$ cat src/rtl/cpu_pkg.sv
// Shared CPU definitions: data memory geometry and the load/store unit state encoding.
package cpu_pkg;

   localparam int CPU_ADDR_W = 4;
   localparam int CPU_DATA_W = 8;

   typedef enum logic [1:0] {
      LSU_IDLE = 2'd0,
      LSU_RD   = 2'd1,
      LSU_WR   = 2'd2,
      LSU_RSP  = 2'd3
   } lsu_state_e;

endpackage

$ cat src/rtl/dmem_lsu_if.sv
// Core request/response handshake plus data memory strobes seen by dmem_lsu.
// The slave modport is the LSU; the master modport is the core plus memory side.
interface dmem_lsu_if
   import cpu_pkg::*;
#(
   parameter int ADDR_W = CPU_ADDR_W,
   parameter int DATA_W = CPU_DATA_W
);
   logic              req_valid;
   logic              req_ready;
   logic              req_we;
   logic [ADDR_W-1:0] req_addr;
   logic [DATA_W-1:0] req_wdata;
   logic              rsp_valid;
   logic              rsp_ready;
   logic [DATA_W-1:0] rsp_rdata;
   logic              rsp_we;
   logic              mem_read;
   logic              mem_write;
   logic [ADDR_W-1:0] mem_addr;
   logic [DATA_W-1:0] mem_din;
   logic [DATA_W-1:0] mem_dout;

   modport slave (
      input  req_valid, req_we, req_addr, req_wdata, rsp_ready, mem_dout,
      output req_ready, rsp_valid, rsp_rdata, rsp_we,
      output mem_read, mem_write, mem_addr, mem_din
   );

   modport master (
      output req_valid, req_we, req_addr, req_wdata, rsp_ready, mem_dout,
      input  req_ready, rsp_valid, rsp_rdata, rsp_we,
      input  mem_read, mem_write, mem_addr, mem_din
   );
endinterface

$ cat src/rtl/sat_cnt8.sv
// 8-bit saturating event counter with synchronous clear; only built when
// DMEM_LSU_PERF_EN is defined.
`ifdef DMEM_LSU_PERF_EN
module sat_cnt8 (
   input  logic       clk,
   input  logic       rst,
   input  logic       clear,
   input  logic       inc,
   output logic [7:0] cnt
);
   always_ff @(posedge clk or posedge rst) begin
      if (rst) begin
         cnt <= 8'd0;
      end else if (clear) begin
         cnt <= 8'd0;
      end else if (inc && cnt != 8'hFF) begin
         cnt <= cnt + 8'd1;
      end
   end
endmodule
`endif

$ cat src/rtl/dmem_lsu.sv
// Single-outstanding load/store initiator between the core and data memory.
// Optional macro DMEM_LSU_PERF_EN adds saturating read/write performance counters.
module dmem_lsu
   import cpu_pkg::*;
#(
   parameter int ADDR_W = CPU_ADDR_W,
   parameter int DATA_W = CPU_DATA_W
) (
   input  logic       clk,
   input  logic       rst,
   dmem_lsu_if.slave  bus
`ifdef DMEM_LSU_PERF_EN
   ,
   output logic [7:0] perf_rd_cnt,
   output logic [7:0] perf_wr_cnt
`endif
);

   lsu_state_e        state_q;
   lsu_state_e        state_next;
   logic [ADDR_W-1:0] addr_q;
   logic [DATA_W-1:0] wdata_q;
   logic [DATA_W-1:0] rdata_q;
   logic              we_q;

   logic              req_ready_c;
   logic              rsp_valid_c;
   logic              mem_read_c;
   logic              mem_write_c;
   logic              accept;

   always_comb begin
      state_next  = state_q;
      req_ready_c = 1'b0;
      rsp_valid_c = 1'b0;
      mem_read_c  = 1'b0;
      mem_write_c = 1'b0;
      case (state_q)
         LSU_IDLE: begin
            req_ready_c = 1'b1;
            if (bus.req_valid) begin
               state_next = bus.req_we ? LSU_WR : LSU_RD;
            end
         end
         LSU_RD: begin
            mem_read_c = 1'b1;
            state_next = LSU_RSP;
         end
         LSU_WR: begin
            mem_write_c = 1'b1;
            state_next  = LSU_RSP;
         end
         LSU_RSP: begin
            rsp_valid_c = 1'b1;
            if (bus.rsp_ready) begin
               state_next = LSU_IDLE;
            end
         end
         default: state_next = LSU_IDLE;
      endcase
   end

   assign accept = req_ready_c && bus.req_valid;

   always_ff @(posedge clk or posedge rst) begin
      if (rst) begin
         state_q <= LSU_IDLE;
         addr_q  <= '0;
         wdata_q <= '0;
         rdata_q <= '0;
         we_q    <= 1'b0;
      end else begin
         state_q <= state_next;
         if (accept) begin
            addr_q  <= bus.req_addr;
            wdata_q <= bus.req_wdata;
            we_q    <= bus.req_we;
         end
         // Stores acknowledge with zero data so rsp_rdata never shows stale load data.
         if (state_q == LSU_RD) begin
            rdata_q <= bus.mem_dout;
         end else if (state_q == LSU_WR) begin
            rdata_q <= '0;
         end
      end
   end

   // Memory side is driven only from registers, never straight from req_*.
   assign bus.req_ready = req_ready_c;
   assign bus.rsp_valid = rsp_valid_c;
   assign bus.rsp_rdata = rdata_q;
   assign bus.rsp_we    = we_q;
   assign bus.mem_read  = mem_read_c;
   assign bus.mem_write = mem_write_c;
   assign bus.mem_addr  = addr_q;
   assign bus.mem_din   = wdata_q;

`ifdef DMEM_LSU_PERF_EN
   sat_cnt8 u_rd_cnt (
      .clk   (clk),
      .rst   (rst),
      .clear (1'b0),
      .inc   (state_q == LSU_RD),
      .cnt   (perf_rd_cnt)
   );

   sat_cnt8 u_wr_cnt (
      .clk   (clk),
      .rst   (rst),
      .clear (1'b0),
      .inc   (state_q == LSU_WR),
      .cnt   (perf_wr_cnt)
   );
`endif

endmodule

$ cat src/flat_wrapper.sv
// flat-port wrapper written by rule: the top's interface ports become plain ports
module dmem_lsu_flat import cpu_pkg::*;
#(
   parameter int ADDR_W = CPU_ADDR_W,
   parameter int DATA_W = CPU_DATA_W
)
  (clk, rst, bus_req_valid, bus_req_we, bus_req_addr, bus_req_wdata, bus_rsp_ready, bus_mem_dout, bus_req_ready, bus_rsp_valid, bus_rsp_rdata, bus_rsp_we, bus_mem_read, bus_mem_write, bus_mem_addr, bus_mem_din);
  dmem_lsu_if #(.ADDR_W(ADDR_W), .DATA_W(DATA_W)) bus_i ();
  input  logic clk;
  input  logic rst;
  input wire logic [$bits(bus_i.req_valid)-1:0] bus_req_valid;
  input wire logic [$bits(bus_i.req_we)-1:0] bus_req_we;
  input wire logic [$bits(bus_i.req_addr)-1:0] bus_req_addr;
  input wire logic [$bits(bus_i.req_wdata)-1:0] bus_req_wdata;
  input wire logic [$bits(bus_i.rsp_ready)-1:0] bus_rsp_ready;
  input wire logic [$bits(bus_i.mem_dout)-1:0] bus_mem_dout;
  output wire logic [$bits(bus_i.req_ready)-1:0] bus_req_ready;
  output wire logic [$bits(bus_i.rsp_valid)-1:0] bus_rsp_valid;
  output wire logic [$bits(bus_i.rsp_rdata)-1:0] bus_rsp_rdata;
  output wire logic [$bits(bus_i.rsp_we)-1:0] bus_rsp_we;
  output wire logic [$bits(bus_i.mem_read)-1:0] bus_mem_read;
  output wire logic [$bits(bus_i.mem_write)-1:0] bus_mem_write;
  output wire logic [$bits(bus_i.mem_addr)-1:0] bus_mem_addr;
  output wire logic [$bits(bus_i.mem_din)-1:0] bus_mem_din;
  assign bus_i.req_valid = bus_req_valid;
  assign bus_i.req_we = bus_req_we;
  assign bus_i.req_addr = bus_req_addr;
  assign bus_i.req_wdata = bus_req_wdata;
  assign bus_i.rsp_ready = bus_rsp_ready;
  assign bus_i.mem_dout = bus_mem_dout;
  assign bus_req_ready = bus_i.req_ready;
  assign bus_rsp_valid = bus_i.rsp_valid;
  assign bus_rsp_rdata = bus_i.rsp_rdata;
  assign bus_rsp_we = bus_i.rsp_we;
  assign bus_mem_read = bus_i.mem_read;
  assign bus_mem_write = bus_i.mem_write;
  assign bus_mem_addr = bus_i.mem_addr;
  assign bus_mem_din = bus_i.mem_din;
  dmem_lsu #(.ADDR_W(ADDR_W), .DATA_W(DATA_W)) u_core (.clk(clk), .rst(rst), .bus(bus_i));
endmodule
$ cat config.mk
export PLATFORM = asap7
export DESIGN_NAME = dmem_lsu_flat
export DESIGN_NICKNAME = d
export VERILOG_FILES = /design/src/rtl/cpu_pkg.sv /design/src/rtl/dmem_lsu_if.sv /design/src/rtl/sat_cnt8.sv /design/src/rtl/dmem_lsu.sv /design/src/flat_wrapper.sv
export SDC_FILE = /design/constraint.sdc
export NUM_CORES = 1
export LEC_CHECK = 0
export BUFFER_PORTS_ARGS = -buffer_cell BUFx2_ASAP7_75t_R
export CORE_UTILIZATION = 50
export CORNER = TC
export CTS_BUF_LIST = BUFx8_ASAP7_75t_R
export DETAILED_ROUTE_END_ITERATION = 8
export MAX_ROUTING_LAYER = M5
export PLACE_DENSITY = 0.8
export SLEW_MARGIN = 0
export SYNTH_ARGS = -nofsm -noshare
export SYNTH_HDL_FRONTEND = slang
export SYNTH_HIERARCHICAL = 1
export SYNTH_MINIMUM_KEEP_SIZE = 0
export SYNTH_SLANG_ARGS = --single-unit
$ cat constraint.sdc
# times in ps, capacitances in fF
create_clock -name clk -period 340 [get_ports clk]
set_clock_uncertainty 20 [all_clocks]
set_input_delay 17 -clock clk [delete_from_list [all_inputs] [get_ports clk]]
set_output_delay 17 -clock clk [all_outputs]
set_load 1 [all_outputs]
==> results of run 1 <==
[cell type report]
cell class	count	area, sq um	area share [%]
Clock inverter	1	0.0875	0.325
Timing Repair Buffer	93	6.81	25.3
Inverter	26	1.18	4.39
Clock buffer	3	0.525	1.95
Sequential cell	23	8.72	32.4
Tap cell	42	1.22	4.55
Multi-Input combinational cell	65	7.35	27.3
Tie cell	23	1.01	3.74
[final timing paths]
check,from,endpoint,depth (start not counted)
setup reg to reg,u_core/state_q[1],u_core/state_q[0],6
setup / recovery,u_core/state_q[1],bus_mem_write,4
hold reg to reg,u_core/bus.mem_din[0],u_core/bus.mem_din[0],2
min in group asynchronous,rst,u_core/bus.mem_din[3],3
hold / removal,bus_mem_dout[5],u_core/bus.rsp_rdata[5],5
max in group asynchronous,rst,u_core/bus.rsp_rdata[0],3
[sequential cells by signal, indices dropped and copies added (netlist names)]
signal,count
u_core/state_q,2
u_core/bus.mem_addr,4
u_core/bus.rsp_rdata,8
u_core/bus.mem_din,8
u_core/bus.rsp_we,1
[tightest hold or removal path: stages]
cell,delay (ps)
BUFx2_ASAP7_75t_R,15
BUFx2_ASAP7_75t_R,17
BUFx2_ASAP7_75t_R,17
INVx1_ASAP7_75t_R,8
AOI21x1_ASAP7_75t_R,9
[report_power, final]
group | total, uW | leakage, uW | switching, uW | internal (uW)
logic | 265 | 0.0135 | 115 | 150
registers | 172 | 0.00427 | 26.4 | 145
clock network | 58.1 | 0.000819 | 26.5 | 31.6
[metrics by stage]
step	power (uW)	setup slack [ps]	std cells	utilization [%]
floorplan	366	122	142	-
global placement	422	117	230	69.0
detailed placement	428	111	230	69.0
CTS	496	68.8	276	79.9
global route	513	61.1	276	79.9
finish	494	68.0	276	79.9
[layer usage]
metal,GRT usage [%],vias to the layer above,routed length [um]
M5,4.21,0,33
M2,13.8,710,121
M1,-,572,-
M6,-,0,0
M7,-,-,0
M3,16.5,75,190
M4,1.95,36,22
[layout by cell type, fill, tap and decap left out, drive strengths merged]
cell / netlist / final
AOI22: 1 / 1
OA21: 14 / 14
INV: 26 / 27
OA31: 7 / 7
DFFASRHQN: 23 / 23
NOR2: 1 / 1
NAND2: 14 / 14
NAND3: 1 / 1
AO21: 7 / 7
AOI21: 2 / 2
AND2: 17 / 17
BUF: 5 / 96
TIEHI: 1 / 23
MAJ: 1 / 1
[repair_timing]
item	4_1_cts	5_1_grt
hold buffers	42	0
hold endpoints to repair	46	0
endpoints found under the setup margin	0	0
[logic make-up after synthesis]
kind of cell / Yosys count / synth area share [%]
buf+inv: 31 / 10.7
fa+ha+maj: 1 / 0.727
simple gates: 33 / 18.1
flops: 23 / 48.3
compound gates: 31 / 21.9
other cells: 1 / 0.242
==> results by group, run 1 <==
Status
  – Result of the run: finished, final reports clean

Synth
  – Cell count after synthesis: 120
  – Share of the synthesized area in the top cell type: 48.3%
  – Top cell type by total area after synthesis: DFFASRHQNx1_ASAP7_75t_R
  – FF+latch count, synth: 23
  – Post-Syn Area: 18.1 sq um
  – Most used DFF post-synth: DFFASRHQNx1_ASAP7_75t_R
  – Async set or reset register ratio after synthesis: 100%
  – Most numerous cell in the Yosys netlist: INVx1_ASAP7_75t_R
  – Portion of the post-synthesis area used by sequential elements: 48.3%
  – Most instantiated cells after synthesis: INVx1_ASAP7_75t_R (24), DFFASRHQNx1_ASAP7_75t_R (23), AND2x2_ASAP7_75t_R (15)
  – Leading cell types by total area after synthesis: DFFASRHQNx1_ASAP7_75t_R (48%), OA31x2_ASAP7_75t_R (8.5%), OA21x2_ASAP7_75t_R (7.9%)
  – Post-synthesis average cell area: 0.150 sq um
  – Unique cell type count in the Yosys netlist: 20
  – Yosys warning count: 33

Floorplanning
  – Number of rows in the core area: 21
  – Die footprint: 64.1 sq um
  – Die Width: 8.01 um
  – Vert. Die Dim: 8.01 um
  – Effective utilization at floorplan: 53.6%
  – Core footprint: 33.7 sq um
  – Ports: 50

Critical path
  – Master of the slowest instance on the critical path: DFFASRHQNx1_ASAP7_75t_R
  – Data arrival time of the critical path: 235 ps
  – Count of buffering cells on the critical path with inverters included: 3
  – Sequence of cells on the critical path: BUFx3 -> INVx2 -> AND2x2 -> BUFx2
  – Worst reg2reg setup slack: 96 ps
  – Worst path top cell family by delay: buffers and inverters
  – Type of the setup path with the least slack: register to primary output
  – Type of element capturing the critical path: primary output
  – Crit path largest cell delay: 71 ps
  – Crit path max fanout: 11
  – Setup crit start kind: register
  – Required time of the critical path: 303 ps

Routing
  – Routed length per placed instance: 1.33 um
  – Number of remaining DRC errors: 0
  – Antenna viol nets, final: 0
  – Wire length after detailed routing: 368 um
  – Number of optimization iterations in the first detailed-route pass: 2
  – DRC marker count from the first detailed-route iteration: 28
  – Via Count: 1393
  – Per-cell via count in the routed design: 5.05

Timing
  – Final-report max-slew violation count: 0
  – Final setup violation count: 0
  – Final hold slack: 3.33 ps
  – Unrepaired setup endpoints after global routing: false
  – Highest achievable clock rate: 3.68 GHz
  – Worst slew margin: 41.8%
  – Final Hold Fails: 0
  – Actual transition at the worst max-transition pin: 186 ps
  – Final-layout setup total negative slack: 0 ps
  – Final worst path period share: 80.0%
  – Fin crit period: 272 ps

Clock network
  – CTS Buf Count: 3
  – Clock transition at path regs: 17 ps
  – Post-CTS setup repair buffer count: 0
  – Clock buffer depth: 2
  – CTS tree: done
  – Clock network latency to the later pin of the worst-skew pair: 45 ps
  – Resized Gates After CTS: 0
  – H-Tree Level Count: 1
  – Number of clock sinks: 23
  – Root Driver: BUFx8_ASAP7_75t_R

Placement
  – Post-Place Cell Area: 23.2 sq um
  – Placer's final routability congestion estimate: 0.545
  – Placed wire-length estimate: 266 um
  – Port Buf Inserts: 49

GRT
  – Remaining global-route overflow: 0
  – Overall track demand over capacity in global routing: 9.74%
  – Vias in the first global route: 1494
  – Maximum number of pins on one net before global-route repair: 27
  – First-pass GRT wire length: 630 um

Layout
  – Number of fill cells: 150
  – Synthesis-to-layout area growth: 49.0%
  – Share of layout cells above drive strength 1: 59.8%
  – Total Nets Final: 260
  – Layout Cell Area excl Fill: 26.9 sq um
  – Total inserted antenna cells: 0

Power
  – Largest voltage drop on the vdd net: 0.00581 V
  – Total power per unit cell area: 18400 mW/mm^2
  – Static Leak: 0.0186 uW

Job
  – Max-cap violations: 0

Min path
  – Type of the most critical hold path: input pin to register
Power figures use the tool's default switching activity.
==> inputs of run 2 (changes only) <==
==> constraint.sdc (replaced) <==
# times in ps, capacitances in fF
create_clock -name clk -period 260 [get_ports clk]
set_clock_uncertainty 20 [all_clocks]
set_input_delay 13 -clock clk [delete_from_list [all_inputs] [get_ports clk]]
set_output_delay 13 -clock clk [all_outputs]
set_load 1 [all_outputs]
==> run 2 against run 1 <==
  * Core utilization increased by 1.6 points
  * Non-clock buffer count increased by 6
  * Sequential share of layout area decreased by 0.64 points
  * Combinational power increased by 37%
  * Total power increased by 34%
  * Via count increased by 5.3%
  * Count of clock-buffer cells in the layout unchanged
  * Largest cell class unchanged
  * Design area increased by 2.0%
==> results by group, run 2 (synthesis results as in run 1) <==
Status
  – Result of the run: finished, final reports clean

Critical path
  – Data arrival time of the critical path: 205 ps (-30 ps)
  – Required time of the critical path: 227 ps (-76 ps)
  – Setup crit start kind: register
  – Type of the setup path with the least slack: register to primary output
  – Sequence of cells on the critical path: BUFx3 -> AND2x2 -> BUFx2
  – Master of the slowest instance on the critical path: DFFASRHQNx1_ASAP7_75t_R
  – Type of element capturing the critical path: primary output
  – Crit path max fanout: 9 (-2)
  – Crit path largest cell delay: 79 ps (+8 ps)
  – Count of buffering cells on the critical path with inverters included: 2 (-1)
  – Worst path top cell family by delay: flip-flops

Routing
  – Via Count: 1467 (+5.3%)
  – Per-cell via count in the routed design: 5.20 (+3.1%)
  – Antenna viol nets, final: 0 (unchanged)
  – Routed length per placed instance: 1.33 um (-0.53%)
  – Number of optimization iterations in the first detailed-route pass: 2 (unchanged)
  – Number of remaining DRC errors: 0 (unchanged)
  – DRC marker count from the first detailed-route iteration: 17 (-39%)
  – Wire length after detailed routing: 374 um (+1.6%)

Layout
  – Leading cell types in the layout, fill and taps excluded: BUFx2_ASAP7_75t_R (91), INVx1_ASAP7_75t_R (25), DFFASRHQNx1_ASAP7_75t_R (23), TIEHIx1_ASAP7_75t_R (23), AND2x2_ASAP7_75t_R (15)
  – Final Core Density: 81.5% (+1.6 points)
  – Total inserted antenna cells: 0 (unchanged)
  – Commonest non-fill, non-tap cell in the layout: BUFx2_ASAP7_75t_R
  – Synthesis-to-layout area growth: 52.0%
  – Share of layout cells above drive strength 1: 60.4% (+0.59 points)
  – Total Nets Final: 266 (+2.3%)
  – Layout Cell Area excl Fill: 27.4 sq um (+2.0%)

GRT
  – Overall track demand over capacity in global routing: 9.77% (+0.023 points)
  – Remaining global-route overflow: 0 (unchanged)
  – Maximum number of pins on one net before global-route repair: 27 (unchanged)
  – Vias in the first global route: 1533 (+2.6%)
  – First-pass GRT wire length: 638 um (+1.3%)

Timing
  – Final-layout setup total negative slack: 0 ps (unchanged)
  – Fin crit period: 238 ps
  – Final hold slack: 1.94 ps (-1.40 ps)
  – Highest achievable clock rate: 4.21 GHz
  – Worst slew margin: 40.4% (-1.3 points)
  – Unrepaired setup endpoints after global routing: false
  – Final worst path period share: 91.4%
  – Actual transition at the worst max-transition pin: 191 ps (+4.28 ps)
  – Final Hold Fails: 0 (unchanged)
  – Final setup violation count: 0 (unchanged)
  – Final-report max-slew violation count: 0 (unchanged)

Floorplanning
  – Vert. Die Dim: 8.01 um (unchanged)
  – Die Width: 8.01 um (unchanged)
  – Effective utilization at floorplan: 53.6% (unchanged)
  – Core footprint: 33.7 sq um (unchanged)
  – Number of rows in the core area: 21 (unchanged)
  – Ports: 50 (unchanged)
  – Die footprint: 64.1 sq um (unchanged)

Clock network
  – CTS Buf Count: 3 (unchanged)
  – CTS tree: done
  – Number of clock sinks: 23 (unchanged)
  – Clock transition at path regs: 16 ps (about the same)
  – Clock buffer depth: 2 (unchanged)
  – H-Tree Level Count: 1 (unchanged)
  – Clock network latency to the later pin of the worst-skew pair: 45 ps (about the same)
  – Root Driver: BUFx8_ASAP7_75t_R

Power
  – Total power consumption of the routed design: 661 uW (+34%)
  – Static Leak: 0.0195 uW (+4.8%)
  – Largest voltage drop on the vdd net: 0.00753 V (+30%)
  – Total power per unit cell area: 24100 mW/mm^2 (+31%)

Placement
  – Port Buf Inserts: 49 (unchanged)
  – Post-Place Cell Area: 23.4 sq um (+0.63%)
  – Placed wire-length estimate: 264 um (-0.68%)
  – Placer's final routability congestion estimate: 0.544 (-0.18%)

Job
  – Max-cap violations: 0 (unchanged)

Min path
  – Type of the most critical hold path: input pin to register
[run 2: cell count changes in the layout (fill, tap and decap cells not counted)]
cell                before  now
BUFx3_ASAP7_75t_R        2    7
BUFx6f_ASAP7_75t_R       0    1
INVx1_ASAP7_75t_R       24   25
INVx4_ASAP7_75t_R        1    0
[run 2: layout make-up]
| cell class | instances | area, sq um |
|---|---|---|
| clock buffers | 3 | 0.525 |
| clock inverters | 1 | 0.0437 |
| fillers | 150 | 6.24 |
| inverters | 26 | 1.18 |
| multi-input cells | 65 | 7.35 |
| flip-flops and latches | 23 | 8.72 |
| well taps | 42 | 1.22 |
| tie cells | 23 | 1.01 |
| repair buffers | 99 | 7.39 |
[run 2: worst register-to-register path, delay by kind of cell (launching register included)]
| kind | cells | stage delay [ps] |
|---|---|---|
| AND/OR/NAND/NOR | 1 | 23 |
| AO/OA/AOI/OAI | 2 | 29 |
| buffers and inverters | 3 | 71 |
| flip-flops | 1 | 74 |
[run 2: path summary, 6_finish.rpt]
| path | from | endpoint | slack [ps] | cells past startpoint |
|---|---|---|---|---|
| max | u_core/state_q[0] | bus_mem_write | 22 | 3 |
| min | bus_mem_dout[5] | u_core/bus.rsp_rdata[5] | 2 | 5 |
| max reg2reg | u_core/state_q[1] | u_core/state_q[0] | 27 | 6 |
| min reg2reg | u_core/bus.mem_addr[3] | u_core/bus.mem_addr[3] | 51 | 2 |
| max in group asynchronous | rst | u_core/bus.rsp_rdata[7] | 177 | 3 |
| min in group asynchronous | rst | u_core/bus.mem_addr[2] | 8 | 3 |
[run 2: power breakdown]
part,switching [uW],internal [uW]
Clock,31.5,40.1
Sequential,36.4,190
Combinational,152,210
Total,220,440
[run 2: through the flow]
step	instances	setup slack, ps
floorplan	142	42.4
global placement	231	38.0
detailed placement	231	33.7
CTS	279	1.54
global route	282	17.0
finish	282	22.3
[run 2: routing by layer]
layer / GRT usage, % / part of all wire [%] / wire, um
M2: 13.8 / 34 / 129
M3: 17.2 / 51 / 192
M4: 1.89 / 7.2 / 27
M5: 3.42 / 6.4 / 24
M6: - / 0 / 0
M7: - / 0 / 0
[run 2: what timing repair did]
| item | 4_1_cts | 5_1_grt |
|---|---|---|
| endpoints found under the setup margin | 1 | 2 |
| pin swaps | 0 | 0 |
| endpoints found under the hold margin | 46 | 0 |
| setup buffers | 2 | 3 |
| gates resized for setup | 0 | 0 |
| hold buffers | 42 | 0 |
